==> src/rtl/fifo_wr_arbiter_if.sv <==
// Requester/FIFO write-side bundle for fifo_wr_arbiter.
// The master drives the requests and the FIFO full flag; the arbiter (slave) drives acks and the write port.
interface fifo_wr_arbiter_if #(
  parameter int WIDTH   = 8,
  parameter int NUM_REQ = 4
);
  logic [NUM_REQ-1:0]       req;
  logic [NUM_REQ-1:0]       last;
  logic [NUM_REQ*WIDTH-1:0] data;
  logic [NUM_REQ-1:0]       ack;
  logic                     fifo_full;
  logic                     fifo_wr_en;
  logic [WIDTH-1:0]         fifo_in;

  modport master (
    output req, last, data, fifo_full,
    input  ack, fifo_wr_en, fifo_in
  );

  modport slave (
    input  req, last, data, fifo_full,
    output ack, fifo_wr_en, fifo_in
  );
endinterface

==> src/rtl/fifo_wr_arbiter.sv <==
// Round-robin packet arbiter feeding one FIFO write port.
// A granted requester owns the FIFO until its last beat or until MAX_BEATS beats have been written.
module fifo_wr_arbiter #(
  parameter int WIDTH     = 8,
  parameter int NUM_REQ   = 4,
  parameter int MAX_BEATS = 16
) (
  input  logic               clk,
  input  logic               reset,
  fifo_wr_arbiter_if.slave   bus,
  output logic [NUM_REQ-1:0] o_grant,
  output logic               o_busy,
  output logic               o_pkt_done,
  output logic               o_err_overlong
);

  localparam int IDX_W = $clog2(NUM_REQ);
  localparam int CNT_W = $clog2(MAX_BEATS) + 1;
  localparam logic [IDX_W:0]   NUM_REQ_W = (IDX_W+1)'(NUM_REQ);
  localparam logic [IDX_W-1:0] LAST_IDX  = IDX_W'(NUM_REQ - 1);
  localparam logic [CNT_W-1:0] LIMIT_CNT = CNT_W'(MAX_BEATS - 1);

  typedef enum logic {IDLE, BUSY} state_t;

  state_t             r_state;
  logic [NUM_REQ-1:0] r_grant;
  logic [IDX_W-1:0]   r_owner;
  logic [IDX_W-1:0]   r_rrPtr;
  logic [CNT_W-1:0]   r_beatCnt;
  logic               r_pktDone;
  logic               r_errOverlong;

  logic               w_anyReq;
  logic [IDX_W-1:0]   w_pick;
  logic [WIDTH-1:0]   w_slices [NUM_REQ];
  logic               w_ownerReq;
  logic               w_ownerLast;
  logic               w_xfer;
  logic               w_atLimit;
  logic               w_release;
  logic [IDX_W-1:0]   w_nextPtr;

  // Scan downward so the requester closest to (at or after) r_rrPtr wins.
  always_comb begin
    logic [IDX_W:0] sum;
    w_anyReq = 1'b0;
    w_pick   = '0;
    sum      = '0;
    for (int k = NUM_REQ - 1; k >= 0; k--) begin
      sum = {1'b0, r_rrPtr} + (IDX_W+1)'(k);
      if (sum >= NUM_REQ_W) begin
        sum = sum - NUM_REQ_W;
      end
      if (bus.req[sum[IDX_W-1:0]]) begin
        w_anyReq = 1'b1;
        w_pick   = sum[IDX_W-1:0];
      end
    end
  end

  always_comb begin
    for (int i = 0; i < NUM_REQ; i++) begin
      w_slices[i] = bus.data[i*WIDTH +: WIDTH];
    end
  end

  assign w_ownerReq  = bus.req[r_owner];
  assign w_ownerLast = bus.last[r_owner];
  assign w_xfer      = (r_state == BUSY) && w_ownerReq && !bus.fifo_full;
  assign w_atLimit   = (r_beatCnt == LIMIT_CNT);
  assign w_release   = w_xfer && (w_ownerLast || w_atLimit);
  assign w_nextPtr   = (r_owner == LAST_IDX) ? '0 : r_owner + 1'b1;

  assign bus.fifo_wr_en = w_xfer;
  assign bus.ack        = w_xfer ? r_grant : '0;
  assign bus.fifo_in    = w_xfer ? w_slices[r_owner] : '0;

  assign o_grant        = r_grant;
  assign o_busy         = (r_state == BUSY);
  assign o_pkt_done     = r_pktDone;
  assign o_err_overlong = r_errOverlong;

  // Ownership FSM; a stalled owner keeps the FIFO indefinitely, there is no timeout.
  always_ff @(posedge clk or posedge reset) begin
    if (reset) begin
      r_state       <= IDLE;
      r_grant       <= '0;
      r_owner       <= '0;
      r_rrPtr       <= '0;
      r_beatCnt     <= '0;
      r_pktDone     <= 1'b0;
      r_errOverlong <= 1'b0;
    end else begin
      r_pktDone <= 1'b0;
      case (r_state)
        IDLE: begin
          if (w_anyReq) begin
            r_state   <= BUSY;
            r_owner   <= w_pick;
            r_grant   <= NUM_REQ'(1) << w_pick;
            r_beatCnt <= '0;
          end
        end
        BUSY: begin
          if (w_xfer) begin
            r_beatCnt <= r_beatCnt + 1'b1;
            if (w_release) begin
              r_state   <= IDLE;
              r_grant   <= '0;
              r_rrPtr   <= w_nextPtr;
              r_pktDone <= 1'b1;
              if (!w_ownerLast) begin
                r_errOverlong <= 1'b1;
              end
            end
          end
        end
        default: r_state <= IDLE;
      endcase
    end
  end

  a_noWriteWhenFull: assert property (@(posedge clk) disable iff (reset)
    !(bus.fifo_wr_en && bus.fifo_full));
  a_grantOneHot: assert property (@(posedge clk) disable iff (reset)
    $onehot0(r_grant));
  a_busyHasGrant: assert property (@(posedge clk) disable iff (reset)
    (r_state == BUSY) == (r_grant != '0));

endmodule
==> src/flat_wrapper.sv <==
// flat-port wrapper written by rule: the top's interface ports become plain ports
module fifo_wr_arbiter_flat 
#(
  parameter int WIDTH     = 8,
  parameter int NUM_REQ   = 4,
  parameter int MAX_BEATS = 16
)
  (clk, reset, o_grant, o_busy, o_pkt_done, o_err_overlong, bus_req, bus_last, bus_data, bus_fifo_full, bus_ack, bus_fifo_wr_en, bus_fifo_in);
  fifo_wr_arbiter_if #(.WIDTH(WIDTH), .NUM_REQ(NUM_REQ)) bus_i ();
  input  logic clk;
  input  logic reset;
  output logic [NUM_REQ-1:0] o_grant;
  output logic o_busy;
  output logic o_pkt_done;
  output logic o_err_overlong;
  input wire logic [$bits(bus_i.req)-1:0] bus_req;
  input wire logic [$bits(bus_i.last)-1:0] bus_last;
  input wire logic [$bits(bus_i.data)-1:0] bus_data;
  input wire logic [$bits(bus_i.fifo_full)-1:0] bus_fifo_full;
  output wire logic [$bits(bus_i.ack)-1:0] bus_ack;
  output wire logic [$bits(bus_i.fifo_wr_en)-1:0] bus_fifo_wr_en;
  output wire logic [$bits(bus_i.fifo_in)-1:0] bus_fifo_in;
  assign bus_i.req = bus_req;
  assign bus_i.last = bus_last;
  assign bus_i.data = bus_data;
  assign bus_i.fifo_full = bus_fifo_full;
  assign bus_ack = bus_i.ack;
  assign bus_fifo_wr_en = bus_i.fifo_wr_en;
  assign bus_fifo_in = bus_i.fifo_in;
  fifo_wr_arbiter #(.WIDTH(WIDTH), .NUM_REQ(NUM_REQ), .MAX_BEATS(MAX_BEATS)) u_core (.clk(clk), .reset(reset), .bus(bus_i), .o_grant(o_grant), .o_busy(o_busy), .o_pkt_done(o_pkt_done), .o_err_overlong(o_err_overlong));
endmodule
==> config.mk <==
export PLATFORM = ihp-sg13g2
export DESIGN_NAME = fifo_wr_arbiter_flat
export DESIGN_NICKNAME = d
export VERILOG_FILES = /design/src/rtl/fifo_wr_arbiter_if.sv /design/src/rtl/fifo_wr_arbiter.sv /design/src/flat_wrapper.sv
export SDC_FILE = /design/constraint.sdc
export NUM_CORES = 1
export LEC_CHECK = 0
export ABC_AREA = 1
export BUFFER_PORTS_ARGS = -buffer_cell sg13g2_buf_4
export CAP_MARGIN = 0
export CORE_MARGIN = 20
export CORE_UTILIZATION = 46
export DETAILED_ROUTE_END_ITERATION = 7
export PLACE_DENSITY = 0.78
export SLEW_MARGIN = 20
export SYNTH_ARGS = -nofsm -noshare
export SYNTH_HDL_FRONTEND = slang
export SYNTH_SLANG_ARGS = --single-unit
==> constraint.sdc <==
create_clock -name clk -period 0.95 [get_ports clk]
set_input_delay 0.1425 -clock clk [delete_from_list [all_inputs] [get_ports clk]]
set_output_delay 0.1425 -clock clk [all_outputs]
set_load 0.02 [all_outputs]
==> metrics.md, run 1 <==
| Metric | Value |
|---|---|
| Status | finished, violations left |
| Failing checks | setup timing |
| Unique cell type count in the Yosys netlist | 24 |
| Pre-CTS setup slack | -0.1345 ns |
| Initial Util | 50.15% |
| Max-slew violation count | 0 |
| Clock sink total | 16 |
| CTS Buffer Depth | 2 |
| RSZ-0062 raised after global routing | yes |
| GR Overflow Total | 0 |
| Register bit total from synthesis | 16 |
| Layout area overhead | 70.02% |
| Count of buffers from port buffering | 62 |
| Max VDD drop | 0.01757 V |
| TritonRoute pass-1 iters | 4 |
| Core Rows | 18 |
| DRC viols | 0 |
| Max-fanout violation count | 0 |
| Die area | roughly 13000 um^2 |
| Core ar. | 4997 um^2 |
| Placed cells | roughly 320 |
| Worst Setup Start Kind | flop |
| Sum Neg Setup Slack | -3.746 ns |
| Nets@finish | between 300 and 400 |
| DRT Wirelength | between 7000 and 8000 um |
| Power per cell area | around 1200 nW/um^2 |
| Register area share after synthesis | roughly 31% |
| Fmax | between 800 and 900 MHz |
| CTS H-tree depth | 2 |
| Initial antenna violation count | 0 |
| CP Capture Type | primary output |
| Worst EP required | roughly 0.81 ns |
| Fillers | 200 |
| Worst setup margin | -0.1829 ns |
| Die width | approximately 110 um |
| Clock latency on the worst-skew pair | 0.18 ns |
| Global Route Usage Sum | just under 8% |
| Layout Cells excl Fill | approximately 340 |
| Top-count cell post-synth | nand2_1 |
| Routed vias/inst | 5.157 |
| R2r startpoint | u_core.r_owner[1] |
| Skew final | between 0.002 and 0.0025 ns |
| Final setup vio count | 29 |
| CTS Hold Bufs | 0 |
| Vias in the first global route | between 1500 and 2000 |
| Post-synth net total | 257 |
| Clk slew on worst S/H paths | roughly 0.04 ns |
| DR vias | between 1500 and 2000 |
| GPL Wtd Cong | approximately 0.5 |
| Ports | 63 |
| Cell taking the most area after synthesis | dfrbpq_1 |
| Arr. time, crit path | approximately 1 ns |
| Final hold viol count | 0 |
| Die Height | approximately 110 um |
| Max-cap violations | 0 |
| YS warnings | 1 |
| Most instantiated cells after synthesis | nand2_1, inv_1, a21oi_1 |
| CTS tree | done |
| Highest routed layer | Metal4 |
| Fin crit period | 1.133 ns |
| Worst min path class | in2async |
| Routed length on Metal4 | approximately 160 um |
| Ant diodes | 0 |
| Share of the synthesized area in the top cell type | between 30 and 40% |
| CP Launch Point | u_core.r_owner[1] |
| Slew headroom | just over 90% |
| Mapped Cells | approximately 210 |
| WL Metal3 | around 3200 um |
| FF-to-FF path depth | 11 |
| Critical path type | reg2out |
| Syn_area_per_cell | around 12 um^2 |
| R2R Path End | u_core.r_beatCnt[2] |
| Clock Root Buffer | buf_4 |
| Tcrit/Tclk final | 119.3% |
| Crit-path max FO | 5 |
| Reg2Reg Setup Slack | -0.15 ns |
| HPWL after DPL | around 5800 um |
| Ys flop type | dfrbpq_1 |
| Worst Tran Pin Value | between 0.15 and 0.2 ns |
| Share of layout cells above drive strength 1 | between 40% and 50% |
| Iter 0 DRT Violations | around 90 |
| Largest net degree at the start of global routing | 9 |
| Wirelength per Cell | between 20 and 25 um |
| N_taps | 0 |
| Wire length on Metal2 | just over 4000 um |
| Netlist area before placement | between 2000 and 3000 um^2 |
| Static leakage | 89.34 nW |
| First-pass GRT wire length | 11020 um |
| Routed Antenna Nets | 0 |
| Synth top area cells | dfrbpq_1, nand2_1, a21oi_1 |
| Num CTS Buffers | 5 |
-- flip-flops by register name, indices dropped and copies added, names as in the netlist --
register / count
u_core.o_err_overlong: 1
u_core.r_owner: 2
u_core.r_rrPtr: 2
u_core.o_grant: 4
u_core.o_busy: 1
u_core.r_beatCnt: 5
u_core.o_pkt_done: 1
-- critical path: stages (launching register included) --
cell and delay, ns:
dfrbpq_2 0.21, inv_4 0.04, nand2_2 0.04, nand3_1 0.04
nand2_1 0.06, nor2b_2 0.10, inv_4 0.06, buf_2 0.08
a21oi_2 0.08, buf_8 0.10
-- cell usage in the layout (no fill, tap or decap), drive strengths merged, types with 7 or more instances in the layout --
| master | netlist | routed |
|---|---|---|
| buf | 8 | 131 |
| nand2 | 48 | 48 |
| inv | 27 | 27 |
| nor2 | 24 | 24 |
| a21oi | 22 | 22 |
| nand3 | 18 | 18 |
| nand2b | 17 | 17 |
| dfrbpq | 16 | 16 |
| o21ai | 15 | 15 |
| nor3 | 7 | 7 |
-- repair_timing --
item                       CTS  global route
resized for setup           44            14
pin swaps                   17             9
setup endpoints to repair   27            29
setup buffers               13             2
-- layout make-up --
| type | count | area, um^2 | share of cell area (%) |
|---|---|---|---|
| Clock buffer | 8 | 94.35 | 2.215 |
| Sequential cell | 16 | 791.1 | 18.57 |
| Multi-Input combinational cell | 163 | 1638 | 38.46 |
| Timing Repair Buffer | 123 | 1562 | 36.67 |
| Inverter | 27 | 174.2 | 4.089 |
-- cell families (layout without fill, tap and decap cells) --
kind of cell | after synthesis | count (layout) | share of synthesized area (%)
AOI/OAI and AO/OA | 39 | 39 | 14.84
and+or+nand+nor | 121 | 121 | 41.20
xor gates and xnor gates | 3 | 3 | 1.738
DFF | 16 | 16 | 31.28
buffers and inverters | 35 | 158 | 10.93
-- stage by stage --
stage | hold WS (ns) | instance area (um^2) | total power [W] | util, %
finish | 0.2545 | 4260 | 0.005195 | 85.26
floorplan | 0.2738 | 2576 | 0.003106 | -
global placement | 0.2786 | 3756 | 0.004018 | 75.16
detailed placement | 0.2953 | 3756 | 0.004071 | 75.16
CTS | 0.2487 | 4213 | 0.005043 | 84.31
global route | 0.2593 | 4260 | 0.005530 | 85.26
-- worst max path at each step --
stage | endpoint | depth (start not counted) | slack (ns)
floorplan | bus_fifo_in[1] | 8 | -0.08
global placement | u_core.o_grant[0] | 8 | -0.09
detailed placement | u_core.o_grant[0] | 10 | -0.13
CTS | bus_fifo_wr_en | 9 | -0.18
global route | u_core.r_beatCnt[2] | 11 | -0.26
finish | bus_fifo_in[7] | 9 | -0.18
-- report_power, final --
group          internal (W)  total (W)  switching [W]
combinational       0.00161    0.00337        0.00176
clock              0.000228   0.000392       0.000163
sequential          0.00129    0.00144       0.000150
-- routing by layer --
| layer | track usage, % | vias up |
|---|---|---|
| Metal1 | - | 936 |
| Metal2 | 20.45 | 764 |
| Metal3 | 11.83 | 38 |
| Metal4 | 0 | 0 |
| Metal5 | 0 | - |
Power figures use the tool's default switching activity.
==> inputs of run 2 (changes only) <==
--- a/config.mk
+++ b/config.mk
@@ -5,13 +5,13 @@
 export SDC_FILE = /design/constraint.sdc
 export NUM_CORES = 1
 export LEC_CHECK = 0
-export ABC_AREA = 1
+export ABC_AREA = 0
 export BUFFER_PORTS_ARGS = -buffer_cell sg13g2_buf_4
 export CAP_MARGIN = 0
 export CORE_MARGIN = 20
-export CORE_UTILIZATION = 46
+export CORE_UTILIZATION = 42
 export DETAILED_ROUTE_END_ITERATION = 7
-export PLACE_DENSITY = 0.78
+export PLACE_DENSITY = 0.77
 export SLEW_MARGIN = 20
 export SYNTH_ARGS = -nofsm -noshare
 export SYNTH_HDL_FRONTEND = slang
==> run 2 against run 1 <==
Non-clock buffer count down 24. Flip-flop and latch count unchanged. Critical path type unchanged. Combinational power down 42%. Setup slack worse by 0.014 ns. The flow still finishes with violations (setup timing).
==> metrics.md, run 2 <==
| Metric | Value |
|---|---|
| Largest net degree at the start of global routing | 9 |
| RSZ-0062 raised after global routing | yes |
| Core ar. | between 4000 and 5000 um^2 |
| Max VDD drop | slightly below 0.03 V |
| Most common cell after layout, fill and taps aside | buf_4 |
| Die area | 11650 um^2 |
| Comb power frac | roughly 54% |
| CP top delay family | buffers and inverters |
| Net Sw Power | approximately 0.0010 W |
| TritonRoute pass-1 iters | 4 |
| Sw frac | ~29% |
| Num CTS Buffers | 5 |
| Initial Util | ~45% |
| GR Overflow Total | 0 |
| Max-cap violations | 0 |
| Synth top area cells | dfrbpq_1, mux4_1, and2_1 |
| Layout area overhead | 73.22% |
| Clock sink total | 16 |
| Worst Setup Start Kind | flop |
| Die Height | 107.9 um |
| Register bit total from synthesis | 16 |
| Syn_area_per_cell | between 15 and 20 um^2 |
| Vias in the first global route | around 1200 |
| DRC viols | 0 |
| Tcrit/Tclk final | 120.7% |
| Count of buffers from port buffering | 62 |
| Status | finished, violations left |
| N_taps | 0 |
| Netlist area before placement | 1938 um^2 |
| Fmax | 872.0 MHz |
| Cell taking the most area after synthesis | dfrbpq_1 |
| Ant diodes | 0 |
| Unique cell type count in the Yosys netlist | 26 |
| Max-slew violation count | 0 |
| Placed cells | a little under 200 |
| Max-fanout violation count | 0 |
| Failing checks | setup timing |
| Clk slew on worst S/H paths | 0.05 ns |
| Post-layout util | ~77% |
| GPL Wtd Cong | approximately 0.65 |
| Share of layout cells above drive strength 1 | between 40% and 50% |
| Fin crit period | roughly 1.1 ns |
| Max FFs per register | 5 |
| Final hold viol count | 0 |
| Int Pwr | about 0.0025 W |
| Most flop-heavy register | u_core.r_beatCnt |
| Critical path buffers and inverters | 4 |
| FF-to-FF path depth | 8 |
| Skew final | slightly below 0.007 ns |
| Critical Path, Cell by Cell | buf_8 -> mux4_1 -> nand2_2 -> inv_4 -> buf_1 -> and2_1 -> buf_8 |
| Register area share after synthesis | about 40% |
| Iter 0 DRT Violations | 89 |
| Share of the synthesized area in the top cell type | 40.45% |
| Metal3 GRT Util | approximately 11% |
| Power per cell area | about 1100 nW/um^2 |
| DR vias | 1137 |
| Static leakage | 99.22 nW |
| Reg2Reg Setup Slack | -0.17 ns |
| CTS H-tree depth | 2 |
| R2R Path End | u_core.o_grant[0] |
| Reg power frac | 37.4% |
| Clock Root Buffer | buf_2 |
| Worst min path class | in2async |
| Nets@finish | about 250 |
| First-pass GRT wire length | approximately 8400 um |
| Clock power share | 8.4% |
| Arr. time, crit path | 1.00 ns |
| Sum Neg Setup Slack | -3.830 ns |
| Critical path type | reg2out |
| CTS Hold Bufs | 0 |
| Clock latency on the worst-skew pair | 0.19 ns |
| Total power | approximately 0.0036 W |
| YS warnings | 1 |
| Worst Tran Pin Value | roughly 0.22 ns |
| Worst setup margin | -0.1968 ns |
| R2r startpoint | u_core.r_owner[1] |
| Final setup vio count | 26 |
| Fin Hold WS | slightly below 0.3 ns |
| CTS tree | done |
| Initial antenna violation count | 0 |
| Routed vias/inst | around 5.4 |
| Crit path depth | 7 |
| Worst EP required | about 0.8 ns |
| Core Rows | 17 |
| CP Capture Type | primary output |
| Layout Cells excl Fill | ~210 |
| Top-count cell post-synth | dfrbpq_1 |
| GRT Max-Usage Layer | Metal2 |
| Ports | 63 |
| Most instantiated cells after synthesis | dfrbpq_1, and2_1, o21ai_1 |
| Crit-path max FO | 4 |
| HPWL after DPL | between 4000 and 5000 um |
| Post-synth net total | 152 |
| CTS Buffer Depth | 2 |
| Slew headroom | between 90% and 100% |
| Routed Antenna Nets | 0 |
| Mapped Cells | around 110 |
| Wirelength per Cell | approximately 27 um |
| Crit path max-delay cell type | dfrbpq_2 |
| Critical Path Most Common Cell | buf_8 |
| Metal2 Usage GRT | roughly 17% |
| Most frequent cells in the layout | buf_4, buf_1, buf_8, o21ai_1, and2_1 |
| Max incr delay on CP | roughly 0.21 ns |
| Grt Metal4 use | 0% |
| Global Route Usage Sum | slightly below 7% |
| Ys flop type | dfrbpq_1 |
| Die width | between 100 and 150 um |
| DRT Wirelength | roughly 5700 um |
run 2: cell count changes in the layout (fill, tap and decap cells not counted), sizes merged, moves of 14 or more:
cell and delta:
a21oi -19, nor2 -17, nand2 -40, and2 +14, nand2b -14, inv -18, buf -24
run 2: final cells by class:
| cell class | count | area (um^2) |
|---|---|---|
| inverters | 9 | 54.43 |
| fillers | 181 | 992.5 |
| multi-input cells | 79 | 1054 |
| flip-flops and latches | 16 | 791.1 |
| clock buffers | 8 | 67.13 |
| repair buffers | 99 | 1390 |
run 2: repair_timing:
action                     in CTS  in global routing
setup endpoints to repair      24                 29
gates resized for setup        22                 12
pin swaps                       7                  2
setup buffers                   5                  1
run 2: power groups by stage:
stage / Combinational, W / Sequential (W) / Clock [W]
2_1_floorplan: 0.000966 / 0.00141 / 0
3_3_place_gp: 0.00160 / 0.00134 / 0
3_5_place_dp: 0.00164 / 0.00134 / 0
4_1_cts: 0.00185 / 0.00134 / 0.000309
5_1_grt: 0.00205 / 0.00135 / 0.000340
6_report: 0.00194 / 0.00134 / 0.000299
run 2: worst max-delay path by stage:
stage	slack [ns]	startpoint	to
after global routing	-0.27	u_core.r_owner[1]	bus_fifo_in[2]
after floorplan	-0.03	u_core.r_owner[0]	u_core.o_grant[0]
final	-0.20	u_core.r_owner[0]	bus_fifo_in[2]
after global placement	-0.06	u_core.r_owner[0]	u_core.o_grant[0]
after detailed placement	-0.11	u_core.r_owner[0]	u_core.r_rrPtr[1]
after CTS	-0.19	u_core.r_owner[1]	bus_ack[3]
run 2: cell families after synthesis:
family                 Yosys count  share of synthesized area, %
multiplexers                    12                         21.54
buffers and inverters           14                         5.993
AND/OR/NAND/NOR                 44                         19.76
XOR/XNOR                         3                         2.247
flip-flops                      16                         40.45
AO/OA/AOI/OAI                   20                         10.02
run 2: metal layers:
| metal | wire length [um] | vias up |
|---|---|---|
| Metal2 | 3018 | 495 |
| Metal1 | - | 611 |
| Metal3 | 2464 | 31 |
| Metal4 | 184 | 0 |
| Metal5 | 0 | - |
run 2: stage by stage:
stage / cell area, um^2 / setup WS, ns
global route: 3357 / -0.2668
global placement: 3030 / -0.06036
detailed placement: 3030 / -0.1121
floorplan: 1943 / -0.03322
CTS: 3282 / -0.1941
finish: 3357 / -0.1968
